$ cat config.mk
export PLATFORM = ihp-sg13g2
export DESIGN_NAME = mux4a2_cond_tx
export DESIGN_NICKNAME = d
export VERILOG_FILES = /design/src/rtl/mux4a2_cond_tx_pkg.sv /design/src/rtl/mux2a1_cond_tx.sv /design/src/rtl/mux4a2_cond_tx.sv
export SDC_FILE = /design/constraint.sdc
export NUM_CORES = 1
export LEC_CHECK = 0
export BUFFER_PORTS_ARGS = -buffer_cell sg13g2_buf_2
export CORE_MARGIN = 20
export CORE_UTILIZATION = 47
export DETAILED_ROUTE_END_ITERATION = 6
export GPL_TIMING_DRIVEN = 0
export HOLD_SLACK_MARGIN = 0.03
export MAX_ROUTING_LAYER = Metal4
export PLACE_DENSITY = 0.77
export SLEW_MARGIN = 20
export SYNTH_ARGS = -nofsm -noshare
export SYNTH_HDL_FRONTEND = slang
export SYNTH_HIERARCHICAL = 1
export SYNTH_SLANG_ARGS = --single-unit
$ cat constraint.sdc
create_clock -name clk_2f -period 0.9 [get_ports clk_2f]
set_clock_uncertainty 0.15 [all_clocks]
set_input_delay 0 -clock clk_2f [delete_from_list [all_inputs] [get_ports clk_2f]]
set_output_delay 0 -clock clk_2f [all_outputs]
set_load 0.02 [all_outputs]
$ cat src/rtl/mux4a2_cond_tx_pkg.sv
// Shared Tx/Rx lane-combiner definitions: lane width and the slot-phase encoding.
// The demux on the Rx side uses the same encodings, so the slot ordering lives here only.
package mux4a2_cond_tx_pkg;

  localparam int unsigned DATA_W = 8;

  // Slot 0 carries lanes 0/2 (capture edge); slot 1 carries the held lanes 1/3.
  typedef enum logic {
    SLOT0 = 1'b0,
    SLOT1 = 1'b1
  } slot_e;

  // Phase advance: the slot alternates on every clk_2f edge.
  function automatic slot_e next_slot(input slot_e s);
    return (s == SLOT0) ? SLOT1 : SLOT0;
  endfunction

endpackage

$ cat src/rtl/mux2a1_cond_tx.sv
// Conditional 2-to-1 time-interleaver for one output lane.
// Ports:
//   clk_2f, reset_L      : clock (2x word rate), async active-low reset
//   sel                  : current slot, shared with the sibling instance
//   valid_a, data_a      : word sent in slot 0 (captured on the sel=SLOT0 edge)
//   valid_b, data_b      : word held on the sel=SLOT0 edge, sent in slot 1
//   valid_out, data_out  : registered output lane; data holds when a slot is invalid
module mux2a1_cond_tx
  import mux4a2_cond_tx_pkg::slot_e;
  import mux4a2_cond_tx_pkg::SLOT0;
#(
  parameter int unsigned DATA_W = mux4a2_cond_tx_pkg::DATA_W
) (
  input  logic              clk_2f,
  input  logic              reset_L,
  input  slot_e             sel,
  input  logic              valid_a,
  input  logic [DATA_W-1:0] data_a,
  input  logic              valid_b,
  input  logic [DATA_W-1:0] data_b,
  output logic              valid_out,
  output logic [DATA_W-1:0] data_out
);

  logic              hold_valid_q, hold_valid_d;
  logic [DATA_W-1:0] hold_data_q,  hold_data_d;
  logic              valid_out_q,  valid_out_d;
  logic [DATA_W-1:0] data_out_q,   data_out_d;

  // Slot selection: slot 0 sends word a and parks word b; slot 1 sends the parked word.
  always_comb begin
    hold_valid_d = hold_valid_q;
    hold_data_d  = hold_data_q;
    valid_out_d  = 1'b0;
    data_out_d   = data_out_q;

    if (sel == SLOT0) begin
      hold_valid_d = valid_b;
      hold_data_d  = data_b;
      if (valid_a) begin
        valid_out_d = 1'b1;
        data_out_d  = data_a;
      end
    end else begin
      // Inputs are ignored here; only the word parked at the capture edge is used.
      if (hold_valid_q) begin
        valid_out_d = 1'b1;
        data_out_d  = hold_data_q;
      end
    end
  end

  // State registers; reset discards any parked word so it is never emitted.
  always_ff @(posedge clk_2f or negedge reset_L) begin
    if (!reset_L) begin
      hold_valid_q <= 1'b0;
      hold_data_q  <= '0;
      valid_out_q  <= 1'b0;
      data_out_q   <= '0;
    end else begin
      hold_valid_q <= hold_valid_d;
      hold_data_q  <= hold_data_d;
      valid_out_q  <= valid_out_d;
      data_out_q   <= data_out_d;
    end
  end

  assign valid_out = valid_out_q;
  assign data_out  = data_out_q;

endmodule

$ cat src/rtl/mux4a2_cond_tx.sv
// Tx lane combiner: four slow-rate lanes onto two clk_2f-rate lanes.
// Lanes 0/1 interleave onto output lane 0, lanes 2/3 onto output lane 1,
// ordered slot0 (lane 0/2) then slot1 (lane 1/3) so the Rx demux restores the mapping.
// Ports:
//   clk_2f, reset_L           : clock (2x word rate), async active-low reset
//   valid0..3, data_in0..3    : input lanes, stable across a capture edge and the next edge
//   valid_out0/1, data_out0/1 : registered output lanes
module mux4a2_cond_tx
  import mux4a2_cond_tx_pkg::slot_e;
  import mux4a2_cond_tx_pkg::SLOT0;
  import mux4a2_cond_tx_pkg::next_slot;
#(
  parameter int unsigned DATA_W = mux4a2_cond_tx_pkg::DATA_W
) (
  input  logic              clk_2f,
  input  logic              reset_L,
  input  logic              valid0,
  input  logic              valid1,
  input  logic              valid2,
  input  logic              valid3,
  input  logic [DATA_W-1:0] data_in0,
  input  logic [DATA_W-1:0] data_in1,
  input  logic [DATA_W-1:0] data_in2,
  input  logic [DATA_W-1:0] data_in3,
  output logic              valid_out0,
  output logic              valid_out1,
  output logic [DATA_W-1:0] data_out0,
  output logic [DATA_W-1:0] data_out1
);

  slot_e sel_q, sel_d;

  // Shared phase: the first edge after reset release is always a capture (slot 0).
  always_comb begin
    sel_d = next_slot(sel_q);
  end

  always_ff @(posedge clk_2f or negedge reset_L) begin
    if (!reset_L) begin
      sel_q <= SLOT0;
    end else begin
      sel_q <= sel_d;
    end
  end

  // Output lane 0: lane 0 in slot 0, lane 1 in slot 1.
  mux2a1_cond_tx #(
    .DATA_W (DATA_W)
  ) u_lane0 (
    .clk_2f    (clk_2f),
    .reset_L   (reset_L),
    .sel       (sel_q),
    .valid_a   (valid0),
    .data_a    (data_in0),
    .valid_b   (valid1),
    .data_b    (data_in1),
    .valid_out (valid_out0),
    .data_out  (data_out0)
  );

  // Output lane 1: lane 2 in slot 0, lane 3 in slot 1.
  mux2a1_cond_tx #(
    .DATA_W (DATA_W)
  ) u_lane1 (
    .clk_2f    (clk_2f),
    .reset_L   (reset_L),
    .sel       (sel_q),
    .valid_a   (valid2),
    .data_a    (data_in2),
    .valid_b   (valid3),
    .data_b    (data_in3),
    .valid_out (valid_out1),
    .data_out  (data_out1)
  );

endmodule

Yosys cells after proc, flatten, opt, wreduce, memory -nomap -nowiden
Cells that the tools add are included.

Eq/ne operators: 2. Multiplexer cells: 13. Reductions and logical operators: 4.

Operators with widths (count): 8-bit 2-to-1 mux (6); 1-bit 2-to-1 mux (7); 2-bit by 1-bit inequality test with 1-bit output, second input constant (2); 2-bit AND reduction (2); 2-bit nonzero test (2).

Register bits after elaboration: 37.

Longest topological paths before layout
Gate-level depths: netlist of run 1.

Word-level depth: 2. Gate-level depth with buffers: 3. Depth with buffers taken out: 2.

Modules after synthesis
The synthesis of run 1 kept the hierarchy.

By module, submodules not included: mux2a1_cond_tx (times used 2, cells each 56, area each 1640.2 um^2, sequential area each 881.8 um^2); mux4a2_cond_tx (times used 1, cells each 2, area each 56.2 um^2, sequential area each 49.0 um^2).

Worst setup path after synthesis of run 1
No wires, ideal clock.

Kind: reg-to-reg. Start point: register sel_q. End point: register u_lane0.valid_out_q, in the netlist u_lane0/valid_out. Setup time: 123 ps. Data arrival time: 583 ps. Required time: 627 ps. Path slack: 44 ps. Cell stages (with the launch flop): 4. Buffers on the path: 2. Period minus slack after synthesis: 856 ps. Path through: dfrbpq_1 buf_8 buf_8 mux2_2.

Longest elaborated chain between the ends: 1.

Ends and longest elaborated chain: from (decl) (line mux4a2_cond_tx.sv:31) `slot_e sel_q, sel_d;`; from (signal assigned) (line mux4a2_cond_tx.sv:42) `sel_q <= sel_d;`; 1-bit 2-to-1 mux (line mux2a1_cond_tx.sv:37) `if (sel == SLOT0) begin`; net u_lane0.valid_out_d (line mux2a1_cond_tx.sv:27) `logic valid_out_q, valid_out_d;`; to (signal assigned) (line mux2a1_cond_tx.sv:63) `valid_out_q <= valid_out_d;`; to (decl) (line mux2a1_cond_tx.sv:27).

The timed path passes the listed nets, and every way through them passes these cells. A chain may end at the register's enable or synchronous reset.

Final worst setup path of run 1
Ends and elaborated chain as after synthesis.

==> flow_metrics.tcl, run 1 <==
set metrics [dict create \
    status "finished clean" \
    gr-total-overflow 0 \
    drv_fanout 0 \
    dr.first_iter.drc_count 38 \
    grt_antenna_before_repair 0 \
    synth_top_area_share_pct 54.3 \
    grt_max_degree 9 \
    dp.cells 181 \
    holdWs_ns 0.0730 \
    powerDensity_nw_per_um2 746 \
    grt_pass1_wl_um 11400 \
    dpl.hpwl_um 4980 \
    tightest_slew_ns 0.259 \
    vias_per_cell 5.58 \
    initial_core_util_pct 50.0 \
    yosysTopAreaCell "dfrbpq_1" \
    routedWlPerCell_um 31.7 \
    detail-route-antenna-nets 0 \
    cts_buffers 9 \
    crit_path_end_kind "flop" \
    period_share_pct 97.6 \
    dr.pass1.iters 4 \
    hold_violations 0 \
    track_usage_pct 9.52 \
    cts_tree "built" \
    synth.area.top_cells "dfrbpq_1, mux2_1, buf_16, buf_8, mux2_2" \
    cp.arrival_ns 0.83 \
    num_io_pins 56 \
    cts_buffer_depth 2 \
    irDropWorstVdd_mv 4.67 \
    post-place-ws_ns -0.527 \
    drive_above_1_share_pct 35.5 \
    syn_avg_cell_area_um2 29.3 \
    post_dp_cell_area_um2 3920 \
    syn_area_um2 3340 \
    reg2regPathDepth 4 \
    cp_max_fo 8 \
    setup_viol 0 \
    remaining_drc_errors 0 \
    area_delta_synth_final_pct 45.8 \
    clock_latency_ns 0.22 \
    diodes 0 \
    dieWidth_um 124 \
    critPathKind "reg2reg" \
    clk_pin_slew_ns 0.04 \
    power_mw 3.63 \
    period_minus_slack_ns 0.878 \
    r2r_slack_ns 0.02 \
    report.final.slew_viol_count 0 \
    startpoint_type "flop" \
    yosysMostFrequentCell "mux2_1" \
    ys.warnings.count 5 \
    drv_cap 0 \
    syn_nets 152 \
    ctsRootBufferMaster "buf_4" \
    hp-class "in2async" \
    leakage_nw 169 \
    yosys-top-cells-count "mux2_1, dfrbpq_1, buf_16, buf_8, mux2_2" \
    r2r_start "sel_q" \
    layoutNonFillerInstCount 234 \
    slew_headroom_pct 89.7 \
    num_rows 21 \
    layout.nets 271 \
    io_buffers 53 \
    chipHeight_um 124 \
    htree_levels 3 \
    grt_pass1_vias 1518 \
    multi_input_area_um2 1240 \
    final_area_um2 4860 \
    place_congestion 0.618 \
    regArea_um2 1820 \
    ys_ff_latch 37 \
    clock-sinks 37 \
    grt_setup_unrepaired "true" \
    fillers 258 \
    ys_seq_area_share_pct 54.3 \
    core_um2 6670 \
    taps 0 \
    fmax_mhz 1140 \
    crit_path_start "sel_q" \
    worst_slack_ns 0.0220 \
    dieArea_um2 15400 \
    vias 1305 \
    worstPathRequired_ns 0.85 \
    r2r_end "u_lane0/valid_out" \
    synth_flop_cell "dfrbpq_1" \
    ys_types 6 \
    synth_cells 114 \
    drt-total-wl_um 7430 \
]
[worst max-delay path, cell delays in order (launching register included)]
cell      delay [ns]
dfrbpq_2        0.21
buf_8           0.09
buf_16          0.07
buf_16          0.07
mux2_2          0.17
[area by class of cell]
cell class | count | area share [%]
plain buffers | 6 | 4.70
clock buffers | 9 | 2.69
clock inverters | 3 | 0.336
inverters | 1 | 0.149
multi-input cells | 68 | 25.5
flip-flops and latches | 37 | 37.4
repair buffers | 110 | 29.2
[worst max path at each step]
stage                         to  slack (ns)
6_report       u_lane0/valid_out        0.02
5_1_grt        u_lane0/valid_out      -0.005
4_1_cts        u_lane1/valid_out       -0.03
3_5_place_dp   u_lane0/valid_out       -0.53
3_3_place_gp   u_lane1/valid_out       0.008
2_1_floorplan  u_lane0/valid_out        0.04
[power breakdown]
group	internal (mW)	switching (mW)
Clock	0.377	0.388
Combinational	0.335	0.181
Sequential	2.29	0.0549
[stage by stage]
stage / util [%] / TNS, ns
floorplan: - / 0
global placement: 57.3 / 0
detailed placement: 58.8 / -13.50
CTS: 75.5 / -0.147
global route: 73.0 / -0.00507
finish: 73.0 / 0
[cells in the final DEF, fill, tap and decap left out]
master / n
buf_1: 13
buf_16: 8
buf_2: 53
buf_4: 10
buf_8: 4
dfrbpq_1: 34
dfrbpq_2: 3
dlygate4sd3_1: 37
inv_1: 3
inv_2: 1
mux2_1: 64
mux2_2: 4
[state kept, by name, indices dropped and copies added, names as in the netlist]
register / flops
sel_q: 1
u_lane0/hold_valid_q: 1
u_lane1/hold_valid_q: 1
u_lane1/data_out: 8
u_lane0/valid_out: 1
u_lane1/valid_out: 1
u_lane1/hold_data_q: 8
u_lane0/data_out: 8
u_lane0/hold_data_q: 8
[cell families (layout without fill, tap and decap cells)]
logic type	after synthesis	after routing	share of synthesized area [%]
flip-flops	37	37	54.3
buffers and inverters	9	129	8.48
multiplexers	68	68	37.2
[layer usage]
layer,GRT usage (%),routed length [um],vias up
Metal1,-,-,679
Metal2,20.3,4780,618
Metal3,8.57,2630,8
Metal4,0,17,0
Metal5,-,0,-
[timing repair]
action / in CTS / in global routing
hold buffers: 37 / 0
setup buffers: 6 / 2
endpoints found under the setup margin: 34 / 27
gates resized for setup: 30 / 0
hold endpoints to repair: 37 / 0
Power figures use the tool's default switching activity.
==> run 2: changes to the inputs <==
--- a/config.mk
+++ b/config.mk
@@ -13,6 +13,7 @@
 export HOLD_SLACK_MARGIN = 0.03
 export MAX_ROUTING_LAYER = Metal4
 export PLACE_DENSITY = 0.77
+export SETUP_SLACK_MARGIN = 0.15
 export SLEW_MARGIN = 20
 export SYNTH_ARGS = -nofsm -noshare
 export SYNTH_HDL_FRONTEND = slang
==> flow_metrics.tcl, run 2 (synthesis gave the netlist of run 1 again) <==
set metrics [dict create \
    grt_pass1_vias 1541 \
    fmax_mhz 1080 \
    wl_metal2_um 4370 \
    critPathKind "reg2reg" \
    irDropWorstVdd_mv 6.43 \
    period_minus_slack_ns 0.925 \
    area_delta_synth_final_pct 53.2 \
    drv_fanout 0 \
    fin_util_pct 76.7 \
    cts_buffers 9 \
    status "finished with violations" \
    worst_slack_ns -0.0253 \
    metal4_length_um 29 \
    dr.pass1.iters 4 \
    tightest_slew_ns 0.255 \
    htree_levels 3 \
    post_dp_cell_area_um2 3970 \
    dieWidth_um 124 \
    clock_latency_ns 0.22 \
    grt_pass1_wl_um 11000 \
    grt_max_degree 9 \
    worstPathRequired_ns 0.85 \
    initial_core_util_pct 50.0 \
    power_mw 3.67 \
    final_cell_mix "mux2_1, buf_2, dlygate4sd3_1" \
    tns_ns -0.183 \
    ctsRootBufferMaster "buf_4" \
    gr-total-overflow 0 \
    io_buffers 53 \
    num_rows 21 \
    cp_max_fo 8 \
    hold_violations 0 \
    top_layer "Metal4" \
    metal3WireLength_um 2780 \
    routedWlPerCell_um 29.4 \
    drv_cap 0 \
    clk_pin_slew_ns 0.04 \
    final_area_um2 5110 \
    powerDensity_nw_per_um2 718 \
    track_usage_pct 9.12 \
    leakage_nw 159 \
    slew_headroom_pct 89.8 \
    crit_path_end_kind "flop" \
    place_congestion 0.599 \
    vias_per_cell 5.55 \
    num_io_pins 56 \
    dieArea_um2 15400 \
    dr.first_iter.drc_count 72 \
    startpoint_type "flop" \
    layout.nets 278 \
    chipHeight_um 124 \
    min_path_cells 3 \
    cp.arrival_ns 0.88 \
    taps 0 \
    diodes 0 \
    detail-route-antenna-nets 0 \
    post-place-ws_ns -0.524 \
    cts_tree "built" \
    vias 1353 \
    period_share_pct 103 \
    remaining_drc_errors 0 \
    violations "setup timing" \
    grt_setup_unrepaired "true" \
    core_um2 6670 \
    dpl.hpwl_um 4920 \
    reg2regPathDepth 5 \
    cts_buffer_depth 2 \
    drive_above_1_share_pct 37.3 \
    layout_commonest_cell "mux2_1" \
    grt_antenna_before_repair 0 \
    setup_viol 18 \
    drt-total-wl_um 7180 \
    report.final.slew_viol_count 0 \
    clock-sinks 37 \
    hp-class "in2reg" \
]
-- run 2: cell types whose count changed in the layout (fill, tap and decap cells not counted), sizes merged --
cell  change
buf      +10
-- run 2: power by group --
| part | switching [mW] | internal (mW) |
|---|---|---|
| logic | 0.184 | 0.352 |
| clock network | 0.377 | 0.413 |
| registers | 0.0513 | 2.29 |
| total | 0.612 | 3.06 |
-- run 2: final timing paths --
check,slack [ns],startpoint,to
min in group asynchronous,0.12,reset_L,u_lane0/valid_out
worst min register to register,0.17,u_lane0/hold_data_q[4],u_lane0/hold_data_q[4]
worst min-delay path,0.09,valid2,u_lane1/valid_out
worst max register to register,-0.03,sel_q,u_lane0/valid_out
worst max-delay path,-0.03,sel_q,u_lane0/valid_out
max in group asynchronous,0.27,reset_L,u_lane1/hold_data_q[2]
-- run 2: metrics by stage --
step,hold WS [ns],instances
global placement,0.0434,167
CTS,0.0666,241
finish,0.0851,244
floorplan,-0.0530,114
global route,0.0821,244
detailed placement,0.0434,181
-- run 2: repair_timing --
action | in CTS | in global routing
setup endpoints to repair | 50 | 36
hold endpoints to repair | 35 | 0
resized for setup | 28 | 3
setup buffers | 8 | 3
hold buffers | 37 | 0
-- run 2: layer usage --
| layer | track usage, % | up-vias |
|---|---|---|
| Metal2 | 18.2 | 639 |
| Metal5 | - | - |
| Metal3 | 9.12 | 10 |
| Metal4 | 0 | 0 |
| Metal1 | - | 704 |
-- run 2: critical path: stages (launching register included) --
cell and delay, ns:
dfrbpq_2 0.21, buf_8 0.08, buf_16 0.07, buf_16 0.06
buf_16 0.07, mux2_2 0.17
-- run 2: area by class of cell --
cell class	instances	area, um2
flip-flops and latches	37	1820
repair buffers	115	1560
fillers	237	1560
multi-input cells	68	1240
plain buffers	8	319
clock buffers	12	152
clock inverters	3	16.3
inverters	1	7.26
==> run 3: changes to the inputs <==
--- a/config.mk
+++ b/config.mk
@@ -7,12 +7,11 @@
 export LEC_CHECK = 0
 export BUFFER_PORTS_ARGS = -buffer_cell sg13g2_buf_2
 export CORE_MARGIN = 20
-export CORE_UTILIZATION = 47
+export CORE_UTILIZATION = 32
 export DETAILED_ROUTE_END_ITERATION = 6
 export GPL_TIMING_DRIVEN = 0
 export HOLD_SLACK_MARGIN = 0.03
 export MAX_ROUTING_LAYER = Metal4
-export PLACE_DENSITY = 0.77
 export SETUP_SLACK_MARGIN = 0.15
 export SLEW_MARGIN = 20
 export SYNTH_ARGS = -nofsm -noshare
==> flow_metrics.tcl, run 3 (synthesis gave the netlist of run 1 again) <==
set metrics [dict create \
    dr.pass1.iters 3 \
    clock-sinks 37 \
    metal4_length_um 0 \
    drt-total-wl_um 6870 \
    cts_buffer_depth 2 \
    cts_buffers 9 \
    grt_max_degree 9 \
    irDropWorstVdd_mv 4.09 \
    taps 0 \
    grt_pass1_vias 1471 \
    grt_setup_unrepaired "true" \
    dieWidth_um 142 \
    clk_pin_slew_ns 0.04 \
    report.final.slew_viol_count 0 \
    initial_core_util_pct 33.4 \
    grt_antenna_before_repair 0 \
    fmax_mhz 1080 \
    htree_levels 3 \
    post-place-ws_ns -0.552 \
    critPathKind "reg2reg" \
    leakage_nw 361 \
    worst_slack_ns -0.0250 \
    worstPathRequired_ns 0.86 \
    cp.arrival_ns 0.88 \
    remaining_drc_errors 0 \
    ctsRootBufferMaster "buf_4" \
    area_delta_synth_final_pct 53.1 \
    metal3WireLength_um 2570 \
    num_io_pins 56 \
    clock_latency_ns 0.23 \
    chipHeight_um 142 \
    final_cell_mix "mux2_1, buf_2, dlygate4sd3_1" \
    detail-route-antenna-nets 0 \
    place_congestion 0.594 \
    fillers 531 \
    period_share_pct 103 \
    hold_violations 0 \
    grt_pass1_wl_um 10500 \
    cts_tree "built" \
    tightest_slew_ns 0.248 \
    startpoint_type "flop" \
    track_usage_pct 6.86 \
    r2r_slack_ns -0.03 \
    hp-class "in2async" \
    status "finished with violations" \
    dr.first_iter.drc_count 52 \
    cp_max_fo 8 \
    drive_above_1_share_pct 36.9 \
    setup_viol 21 \
    io_buffers 53 \
    core_um2 10000 \
    slew_headroom_pct 90.1 \
    crit_path_start "sel_q" \
    drv_cap 0 \
    dieArea_um2 20200 \
    routedWlPerCell_um 28.1 \
    crit_path_end_kind "flop" \
    wl_metal2_um 4300 \
    layout_commonest_cell "mux2_1" \
    num_rows 26 \
    layout.nets 278 \
    period_minus_slack_ns 0.925 \
    power_mw 3.69 \
    violations "setup timing" \
    diodes 0 \
    vias_per_cell 5.16 \
    gr-total-overflow 0 \
    powerDensity_nw_per_um2 721 \
    r2r_start "sel_q" \
    dpl.hpwl_um 4930 \
    vias 1260 \
    drv_fanout 0 \
]
-- run 3: changes by cell type in the layout (fill, tap and decap cells not counted) --
cell / previous run / this run
buf_1: 15 / 16
buf_2: 56 / 55
-- run 3: worst max-delay path, stage by stage (launching register included) --
cell	delay [ns]
dfrbpq_2	0.21
buf_8	0.08
buf_16	0.06
buf_16	0.06
buf_16	0.07
mux2_2	0.17
-- run 3: cell type report --
type	count	area, um2	area share, %
buffer	8	319	6.25
clock buffer	12	152	2.98
clock inverter	3	16.3	0.320
inverter	1	7.26	0.142
multi-input combinational	68	1240	24.3
sequential	37	1820	35.6
timing repair buffer	115	1550	30.4
-- run 3: metal layers --
layer | up-vias | share of wire (%) | GRT usage [%]
Metal1 | 697 | - | -
Metal2 | 563 | 63 | 13.9
Metal3 | 0 | 37 | 6.75
Metal4 | 0 | 0 | 0
Metal5 | - | 0 | -
-- run 3: final timing paths --
path                                          end  cells after the start
max in group asynchronous  u_lane1/hold_data_q[7]                      4
max                             u_lane1/valid_out                      5
min reg2reg                u_lane1/hold_data_q[2]                      1
max reg2reg                     u_lane1/valid_out                      5
min in group clk_2f             u_lane1/valid_out                      3
min                           u_lane0/data_out[7]                      3
-- run 3: metrics by stage --
stage / std cells / TNS, ns / area, um2 / util, % / hold slack (ns)
final: 244 / -0.143 / 5110 / 51.1 / 0.0595
after CTS: 241 / -0.222 / 5090 / 50.9 / 0.0496
after global routing: 244 / -0.789 / 5110 / 51.1 / 0.0798
after global placement: 167 / 0 / 3870 / 38.7 / 0.0428
after floorplan: 114 / 0 / 3390 / - / -0.0530
after detailed placement: 181 / -13.92 / 3970 / 39.7 / 0.0428
-- run 3: what timing repair did --
action / 4_1_cts / 5_1_grt
hold buffers: 37 / 0
endpoints found under the setup margin: 42 / 36
setup buffers: 8 / 3
resized for setup: 30 / 1
endpoints found under the hold margin: 37 / 0
-- run 3: power breakdown --
group          switching, mW  internal (mW)  total [mW]
Sequential            0.0473           2.29        2.34
Combinational          0.175          0.351       0.526
Clock                  0.406          0.414       0.820
